`src/rtl/imem_pkg.sv`:
```
// Shared constants and loader state type for the instruction-memory loader.
package imem_pkg;

  localparam int          IMEM_DEPTH     = 64;
  localparam int          IMEM_ADDR_W    = 6;
  localparam logic [31:0] IMEM_HALT_WORD = 32'hFFFF_FFFF;

  typedef enum logic [2:0] {
    ST_IDLE,
    ST_HDR,
    ST_DATA,
    ST_CHK,
    ST_TERM,
    ST_DONE,
    ST_ERR
  } loader_state_t;

endpackage

```
`src/rtl/imem_word_packer.sv`:
```
// Little-endian byte-to-word assembler; word_valid marks the byte that completes a word,
// with word presenting the fully assembled value in that same cycle.
module imem_word_packer (
  input  logic        clk,
  input  logic        rst,
  input  logic        clr,
  input  logic        byte_en,
  input  logic [7:0]  byte_in,
  output logic        word_valid,
  output logic [31:0] word
);

  logic [1:0]  byte_idx;
  logic [23:0] shift_q;

  always_ff @(posedge clk or posedge rst) begin
    if (rst) begin
      byte_idx <= '0;
      shift_q  <= '0;
    end else if (clr) begin
      byte_idx <= '0;
      shift_q  <= '0;
    end else if (byte_en) begin
      byte_idx <= byte_idx + 2'd1;
      shift_q  <= {byte_in, shift_q[23:8]};
    end
  end

  // Bytes 0..2 sit in shift_q; the fourth byte is merged straight from the input.
  assign word_valid = byte_en && (byte_idx == 2'd3);
  assign word       = {byte_in, shift_q};

endmodule

```
`src/rtl/imem_loader.sv`:
```
// Byte-stream loader for the instruction memory: header count, packed words, halt sentinel.
// Optional trailing XOR checksum byte when IMEM_LOADER_CHECKSUM_EN is defined.
import imem_pkg::*;

module imem_loader #(
  parameter int          DEPTH     = IMEM_DEPTH,
  parameter int          ADDR_W    = IMEM_ADDR_W,
  parameter logic [31:0] HALT_WORD = IMEM_HALT_WORD
) (
  input  logic              clk,
  input  logic              rst,
  input  logic              start,
  input  logic              in_valid,
  input  logic [7:0]        in_data,
  output logic              in_ready,
  output logic              mem_we,
  output logic [ADDR_W-1:0] mem_addr,
  output logic [31:0]       mem_wdata,
  output logic              busy,
  output logic              done,
  output logic              err,
  output logic              cpu_hold
);

  loader_state_t     state;
  logic [ADDR_W-1:0] n_words;
  logic [ADDR_W-1:0] word_idx;
  logic              term_wr;
  logic              xfer;
  logic              start_ok;
  logic              pk_en;
  logic              pk_word_valid;
  logic [31:0]       pk_word;
`ifdef IMEM_LOADER_CHECKSUM_EN
  logic [7:0]        chk_acc;
`endif

  assign xfer     = in_valid && in_ready;
  assign start_ok = start && (state == ST_IDLE || state == ST_DONE || state == ST_ERR);
  assign pk_en    = xfer && (state == ST_DATA);

  imem_word_packer u_packer (
    .clk        (clk),
    .rst        (rst),
    .clr        (start_ok),
    .byte_en    (pk_en),
    .byte_in    (in_data),
    .word_valid (pk_word_valid),
    .word       (pk_word)
  );

  always_ff @(posedge clk or posedge rst) begin
    if (rst) begin
      state     <= ST_IDLE;
      n_words   <= '0;
      word_idx  <= '0;
      term_wr   <= 1'b0;
      in_ready  <= 1'b0;
      mem_we    <= 1'b0;
      mem_addr  <= '0;
      mem_wdata <= '0;
      busy      <= 1'b0;
      done      <= 1'b0;
      err       <= 1'b0;
      cpu_hold  <= 1'b1;
`ifdef IMEM_LOADER_CHECKSUM_EN
      chk_acc   <= '0;
`endif
    end else begin
      mem_we <= 1'b0;
      case (state)
        ST_IDLE, ST_DONE, ST_ERR: begin
          if (start) begin
            state    <= ST_HDR;
            word_idx <= '0;
            term_wr  <= 1'b0;
            in_ready <= 1'b1;
            busy     <= 1'b1;
            done     <= 1'b0;
            err      <= 1'b0;
            cpu_hold <= 1'b1;
          end
        end
        ST_HDR: begin
          if (xfer) begin
            n_words <= in_data[ADDR_W-1:0];
`ifdef IMEM_LOADER_CHECKSUM_EN
            chk_acc <= in_data;
`endif
            if (int'(in_data) > DEPTH - 1) begin
              state    <= ST_ERR;
              in_ready <= 1'b0;
              busy     <= 1'b0;
              err      <= 1'b1;
            end else if (in_data == '0) begin
`ifdef IMEM_LOADER_CHECKSUM_EN
              state    <= ST_CHK;
`else
              state    <= ST_TERM;
              in_ready <= 1'b0;
`endif
            end else begin
              state <= ST_DATA;
            end
          end
        end
        ST_DATA: begin
          if (xfer) begin
`ifdef IMEM_LOADER_CHECKSUM_EN
            chk_acc <= chk_acc ^ in_data;
`endif
            if (pk_word_valid) begin
              mem_we    <= 1'b1;
              mem_addr  <= word_idx;
              mem_wdata <= pk_word;
              word_idx  <= word_idx + ADDR_W'(1);
              if (word_idx == n_words - ADDR_W'(1)) begin
`ifdef IMEM_LOADER_CHECKSUM_EN
                state    <= ST_CHK;
`else
                state    <= ST_TERM;
                in_ready <= 1'b0;
`endif
              end
            end
          end
        end
        ST_CHK: begin
`ifdef IMEM_LOADER_CHECKSUM_EN
          if (xfer) begin
            in_ready <= 1'b0;
            if (in_data == chk_acc) begin
              state <= ST_TERM;
            end else begin
              state <= ST_ERR;
              busy  <= 1'b0;
              err   <= 1'b1;
            end
          end
`else
          state <= ST_IDLE;
`endif
        end
        ST_TERM: begin
          // First TERM cycle carries any pending data write; the halt write follows in the second.
          if (!term_wr) begin
            term_wr   <= 1'b1;
            mem_we    <= 1'b1;
            mem_addr  <= n_words;
            mem_wdata <= HALT_WORD;
          end else begin
            state    <= ST_DONE;
            busy     <= 1'b0;
            done     <= 1'b1;
            cpu_hold <= 1'b0;
          end
        end
        default: state <= ST_IDLE;
      endcase
    end
  end

endmodule

```
`config.mk`:
```
export PLATFORM = asap7
export DESIGN_NAME = imem_loader
export DESIGN_NICKNAME = d
export VERILOG_FILES = /design/src/rtl/imem_pkg.sv /design/src/rtl/imem_word_packer.sv /design/src/rtl/imem_loader.sv
export SDC_FILE = /design/constraint.sdc
export NUM_CORES = 1
export LEC_CHECK = 0
export ABC_AREA = 1
export BUFFER_PORTS_ARGS = -buffer_cell BUFx3_ASAP7_75t_R
export CORE_AREA = 1 1 11.6 11.8
export CORNER = TC
export CTS_CLUSTER_DIAMETER = 30
export DETAILED_ROUTE_END_ITERATION = 12
export DIE_AREA = 0 0 12.6 12.8
export PLACE_DENSITY = 0.89
export SYNTH_ARGS = -nofsm -noshare
export SYNTH_HDL_FRONTEND = slang
export SYNTH_SLANG_ARGS = --single-unit
```
`constraint.sdc`:
```
# times in ps, capacitances in fF
create_clock -name clk -period 545 [get_ports clk]
set_input_delay 109 -clock clk [delete_from_list [all_inputs] [get_ports clk]]
set_output_delay 109 -clock clk [all_outputs]
set_load 2 [all_outputs]
```
==> qor.yml, run 1 <==
global_routing:
  grt-busiest-layer: "M2"
  use_m2_pct: 20.8
  grt_usage_pct: 8.91
  gr-usage-m3_pct: 17.7
  grt_pass1_vias: 3986
  grt_max_degree: 50
  grt_util_m4_pct: 2.60
  overflow: 0
  grt_pass1_wl_um: 1880
status:
  status: "completed"
logic_synthesis:
  synthCells: 440
  synth.distinct_cells: 30
  synth_compound_area_share_pct: 22.0
  synth_area_leaders: "DFFASRHQNx1, AOI22x1, INVx1, NOR2x1, AO21x1"
  ys_seq_area_share_pct: 50.9
  synth_comb_area_leader: "compound AO/OA/AOI/OAI gates"
  synth_top_cell_by_area: "DFFASRHQNx1"
  ys_ff_latch: 86
  synth-main-ff-cell: "DFFASRHQNx1"
  synthSimpleGateAreaFrac_pct: 14.2
  synthTopCellsByCount: "INVx1, DFFASRHQNx1, NOR2x1"
  yosysTopAreaCellShare_pct: 50.9
  ys_warn_count: 1
  synth_xor_area_share_pct: 2.00
  synth_adder_area_share_pct: 0
  synth_most_common_cell: "INVx1"
  async_flop_share_pct: 100
  synth.cell_area_sq_um: 64.1
  syn_area_per_cell_sq_um: 0.146
worst_setup_path:
  critPathKind: "register to register"
  path_max_fanout: 34
  end_kind: "register"
  reg2reg_slack_ps: 126
  crit_path_start_kind: "register"
  cp.arrival_ps: 472
  required_ps: 598
power:
  vdd_drop_max_mv: 3.78
  power.density_nw_per_um2: 8810
  leakagePower_nw: 55.9
route:
  vias: 4230
  ant_nets: 0
  drtIter0Drc: 143
  dr_wl_m3_um: 562
  detail_route.wl_per_cell_um: 1.73
  wl_m4_um: 149
  finalWirelength_um: 1130
  wl_m2_um: 387
  drtPass1Iterations: 4
  avgViaCountPerCell: 6.46
  drc: 0
timing:
  hold_ws_ps: 51.2
  max-slew-margin-rel_pct: 47.5
  fmaxAchievable_mhz: 2390
  period_share_pct: 76.9
  hold_viol: 0
  setup_viol: 0
  worst_pin_slew_ps: 168
  fin_crit_ps: 419
  rsz0062_at_grt: "false"
  fin_skew_ps: 7.31
  slew_violations: 0
  setup_tns_ps: 0
worst_hold_path:
  hp-class: "register to register"
final_layout:
  drive_gt1_share_pct: 20.3
  antenna_cells: 0
  nets: 584
  fin_util_pct: 67.4
  area_growth_pct: 16.6
  layout.cells.non_filler: 655
place:
  place_congestion: 0.550
  dpl.cell_count: 639
  dp_hpwl_um: 842
  port-buffer-count: 55
die:
  core_sq_um: 111
  die_x_um: 12.6
  fp.dieArea_sq_um: 161
  io_pins: 56
  die_y_um: 12.8
  initial_core_util_pct: 57.8
  rows: 39
cts:
  cts_resized: 0
  postCtsSetupRepairBufs: 0
  h-tree-depth: 3
  worstSkewPairLatency_ps: 71
  cts_tree: "built"
  root_buffer: "BUFx2"
  cts.sinks: 86
  cts_hold_buffers: 0
  clockBufferDepth: 2
  cts_buffers: 9
  clk_pin_slew_worst_paths_ps: 43
job:
  maxCapViolations: 0
## cell usage in the layout, fill, tap and decap left out, types with 6 or more instances in the layout
cell type,n
AOI21x1,11
AND3x1,6
AND2x2,13
INVx1,104
XOR2x2,6
AO32x1,24
DFFASRHQNx1,86
OAI21x1,13
BUFx2,9
NAND2x1,12
NOR2x1,43
TIEHIx1,86
AOI22x1,32
AO21x1,33
BUFx3,57
## final cells by class
cell class                 count  area (sq um)
clock buffer                  11          1.04
clock inverter                 5         0.496
fill                         531          36.2
inverter                     108          4.78
multi-input combinational    222          24.5
sequential                    86          32.6
tap                           78          2.27
tie                           86          3.76
timing repair buffer          59          5.28
## routing by layer
metal / share of wire [%] / vias up
M1: - / 1591
M2: 34 / 2282
M3: 50 / 319
M4: 13 / 38
M5: 2.8 / 0
M6: 0 / 0
M7: 0 / -
## sequential cells by signal, indices dropped and copies added, names as in the netlist
| name | count |
|---|---|
| mem_addr | 6 |
| u_packer.byte_idx | 2 |
| err | 1 |
| word_idx | 6 |
| n_words | 6 |
| u_packer.shift_q | 24 |
| done | 1 |
| in_ready | 1 |
| busy | 1 |
| mem_we | 1 |
| state | 3 |
| cpu_hold | 1 |
| term_wr | 1 |
| mem_wdata | 32 |
## stage by stage
step                      total power, mW  setup slack (ps)  instance area, sq um
after floorplan                     0.515               108                  67.8
after global placement              0.551               117                  73.2
after detailed placement            0.559               105                  73.2
after CTS                           0.659               125                  74.7
after global routing                0.685               110                  74.7
final                               0.658               126                  74.7
## critical path: stages, from the launching register on
cell and delay (ps):
DFFASRHQNx1 86, INVx2 23, AND3x4 49, AND3x1 40, AND2x4 24, BUFx3 67, NOR2x2 52, INVx1 29
AO21x1 23
## worst paths after layout
kind,from,to,depth (start not counted)
worst max-delay path,state[1],word_idx[2],8
worst min-delay path,u_packer.shift_q[23],mem_wdata[23],1
worst max register to register,state[1],word_idx[2],8
worst min register to register,u_packer.shift_q[23],mem_wdata[23],1
max in group asynchronous,rst,u_packer.shift_q[16],3
min in group asynchronous,rst,mem_addr[0],2
## cells by family (layout without fill, tap and decap cells)
family | Yosys count | in the layout
compound gates | 122 | 122
simple gates | 92 | 92
flops | 86 | 86
xor+xnor | 8 | 8
buf+inv | 131 | 183
other cells | 1 | 86
## where the power goes
| part | switching (mW) | leakage, nW | total (mW) | internal (mW) |
|---|---|---|---|---|
| registers | 0.0428 | 14.8 | 0.251 | 0.208 |
| logic | 0.179 | 39.2 | 0.302 | 0.124 |
| clock network | 0.0690 | 1.77 | 0.105 | 0.0360 |
No activity file was read; power rests on OpenSTA's default activity.
==> inputs of run 2 (changes only) <==
--- a/config.mk
+++ b/config.mk
@@ -7,12 +7,12 @@
 export LEC_CHECK = 0
 export ABC_AREA = 1
 export BUFFER_PORTS_ARGS = -buffer_cell BUFx3_ASAP7_75t_R
-export CORE_AREA = 1 1 11.6 11.8
+export CORE_AREA = 1 1 12.1 12.3
 export CORNER = TC
 export CTS_CLUSTER_DIAMETER = 30
 export DETAILED_ROUTE_END_ITERATION = 12
-export DIE_AREA = 0 0 12.6 12.8
-export PLACE_DENSITY = 0.89
+export DIE_AREA = 0 0 13.1 13.3
+export PLACE_DENSITY = 0.86
 export SYNTH_ARGS = -nofsm -noshare
 export SYNTH_HDL_FRONTEND = slang
 export SYNTH_SLANG_ARGS = --single-unit
==> constraint.sdc (replaced) <==
# times in ps, capacitances in fF
create_clock -name clk -period 360 [get_ports clk]
set_input_delay 72 -clock clk [delete_from_list [all_inputs] [get_ports clk]]
set_output_delay 72 -clock clk [all_outputs]
set_load 2 [all_outputs]
==> qor.yml, run 2 (synthesized netlist as in run 1, its figures left out) <==
place:
  dpl_cell_area_sq_um: 74.2
  place_congestion: 0.561
  dp_hpwl_um: 879
  port-buffer-count: 55
cts:
  cts.sinks: 86
  root_buffer: "BUFx4"
  cts_hold_buffers: 0
  h-tree-depth: 3
  cts_tree: "built"
  cts_buffers: 9
  worstSkewPairLatency_ps: 64
  clockBufferDepth: 2
  clk_pin_slew_worst_paths_ps: 26
die:
  die_x_um: 13.1
  fp.dieArea_sq_um: 174
  rows: 41
  die_y_um: 13.3
  initial_core_util_pct: 52.3
  core_sq_um: 123
  io_pins: 56
power:
  p_seq_share_pct: 35.4
  clkPwrFrac_pct: 17.3
  p_sw_share_pct: 42.3
  leakagePower_nw: 58.1
  switchingPower_mw: 0.440
  vdd_drop_max_mv: 6.82
  internal_power_mw: 0.600
  combPwrFrac_pct: 47.3
  power.density_nw_per_um2: 13700
route:
  avgViaCountPerCell: 6.48
  detail_route.wl_per_cell_um: 1.78
  vias: 4326
  drtPass1Iterations: 4
  wl_m2_um: 390
  dr_wl_m3_um: 621
  drc: 0
  drtIter0Drc: 122
  ant_nets: 0
  wl_m4_um: 146
  finalWirelength_um: 1190
timing:
  fin_skew_ps: 3.76
  period_share_pct: 97.1
  fmaxAchievable_mhz: 2860
  fin_crit_ps: 350
  slew_violations: 0
  setup_tns_ps: 0
  rsz0062_at_grt: "false"
  worst_pin_slew_ps: 139
  setup_viol: 0
  max-slew-margin-rel_pct: 56.5
  hold_viol: 0
worst_setup_path:
  r2r-start: "state[1]"
  required_ps: 408
  cp.arrival_ps: 398
  critPathKind: "register to register"
  end_kind: "register"
  path_max_fanout: 34
  cp-startpoint: "state[1]"
  crit_path_start_kind: "register"
final_layout:
  fin_area_sq_um: 76.2
  largest_reg_flops: 32
  nets: 593
  antenna_cells: 0
  area_growth_pct: 18.8
  mostFrequentLayoutCells: "INVx1, DFFASRHQNx1, TIEHIx1"
  drive_gt1_share_pct: 21.5
  reg_top3: "mem_wdata (32), u_packer.shift_q (24)"
  final_common_cell: "INVx1"
  top_register: "mem_wdata"
job:
  maxCapViolations: 0
status:
  status: "completed"
global_routing:
  grt_pass1_vias: 4120
  grt_usage_pct: 8.64
  overflow: 0
  grt_max_degree: 35
  grt_pass1_wl_um: 1970
worst_hold_path:
  hp-class: "input pin to asynchronous set/reset pin"
-- run 2: what timing repair did --
action                                  in CTS  in global routing
setup buffers                                0                  1
resized for setup                            0                  0
endpoints found under the setup margin       0                  1
-- run 2: layout make-up --
cell class	instances	area, sq um
flip-flops and latches	86	32.6
clock inverters	3	0.321
well taps	82	2.39
multi-input cells	222	24.5
clock buffers	13	1.52
fillers	616	46.4
repair buffers	68	6.30
inverters	108	4.78
tie cells	86	3.76
-- run 2: per-layer routing --
metal  part of all wire [%]  track usage (%)  up-vias
M2                       33             19.6     2370
M5                      2.8             2.33        0
M3                       52             17.9      306
M1                        -                -     1609
M6                        0                0        0
M4                       12             2.52       41
M7                        0                0        -
-- run 2: worst paths after layout --
kind	slack, ps	to	cells after the start
setup / recovery	10	word_idx[2]	8
hold / removal	26	mem_addr[0]	2
setup reg to reg	10	word_idx[2]	8
hold reg to reg	55	mem_wdata[0]	1
max in group asynchronous	236	mem_wdata[18]	3
min in group clk	26	n_words[0]	2
-- run 2: worst max-delay path, cell delays in order, from the launching register on --
cell	delay, ps
DFFASRHQNx1	81
INVx2	22
AND3x4	39
AND3x1	35
AND2x4	25
BUFx6f	43
NOR2x2	39
INVx1	24
AO21x1	21
-- run 2: stage by stage --
stage	total power [mW]	util [%]	hold WS (ps)	instances	setup WS, ps
3_3_place_gp	0.851	60.5	56.0	651	24.7
5_1_grt	1.08	62.1	22.1	668	0.751
4_1_cts	1.04	62.0	26.1	667	9.30
6_report	1.04	62.1	26.2	668	10.4
3_5_place_dp	0.862	60.5	57.7	651	14.5
2_1_floorplan	0.779	-	54.3	525	67.0
-- run 2: power groups by stage --
stage,sequential [mW],clock [mW],combinational [mW]
2_1_floorplan,0.366,0,0.413
3_3_place_gp,0.375,0,0.476
3_5_place_dp,0.377,0,0.485
4_1_cts,0.369,0.180,0.488
5_1_grt,0.372,0.189,0.516
6_report,0.368,0.180,0.492
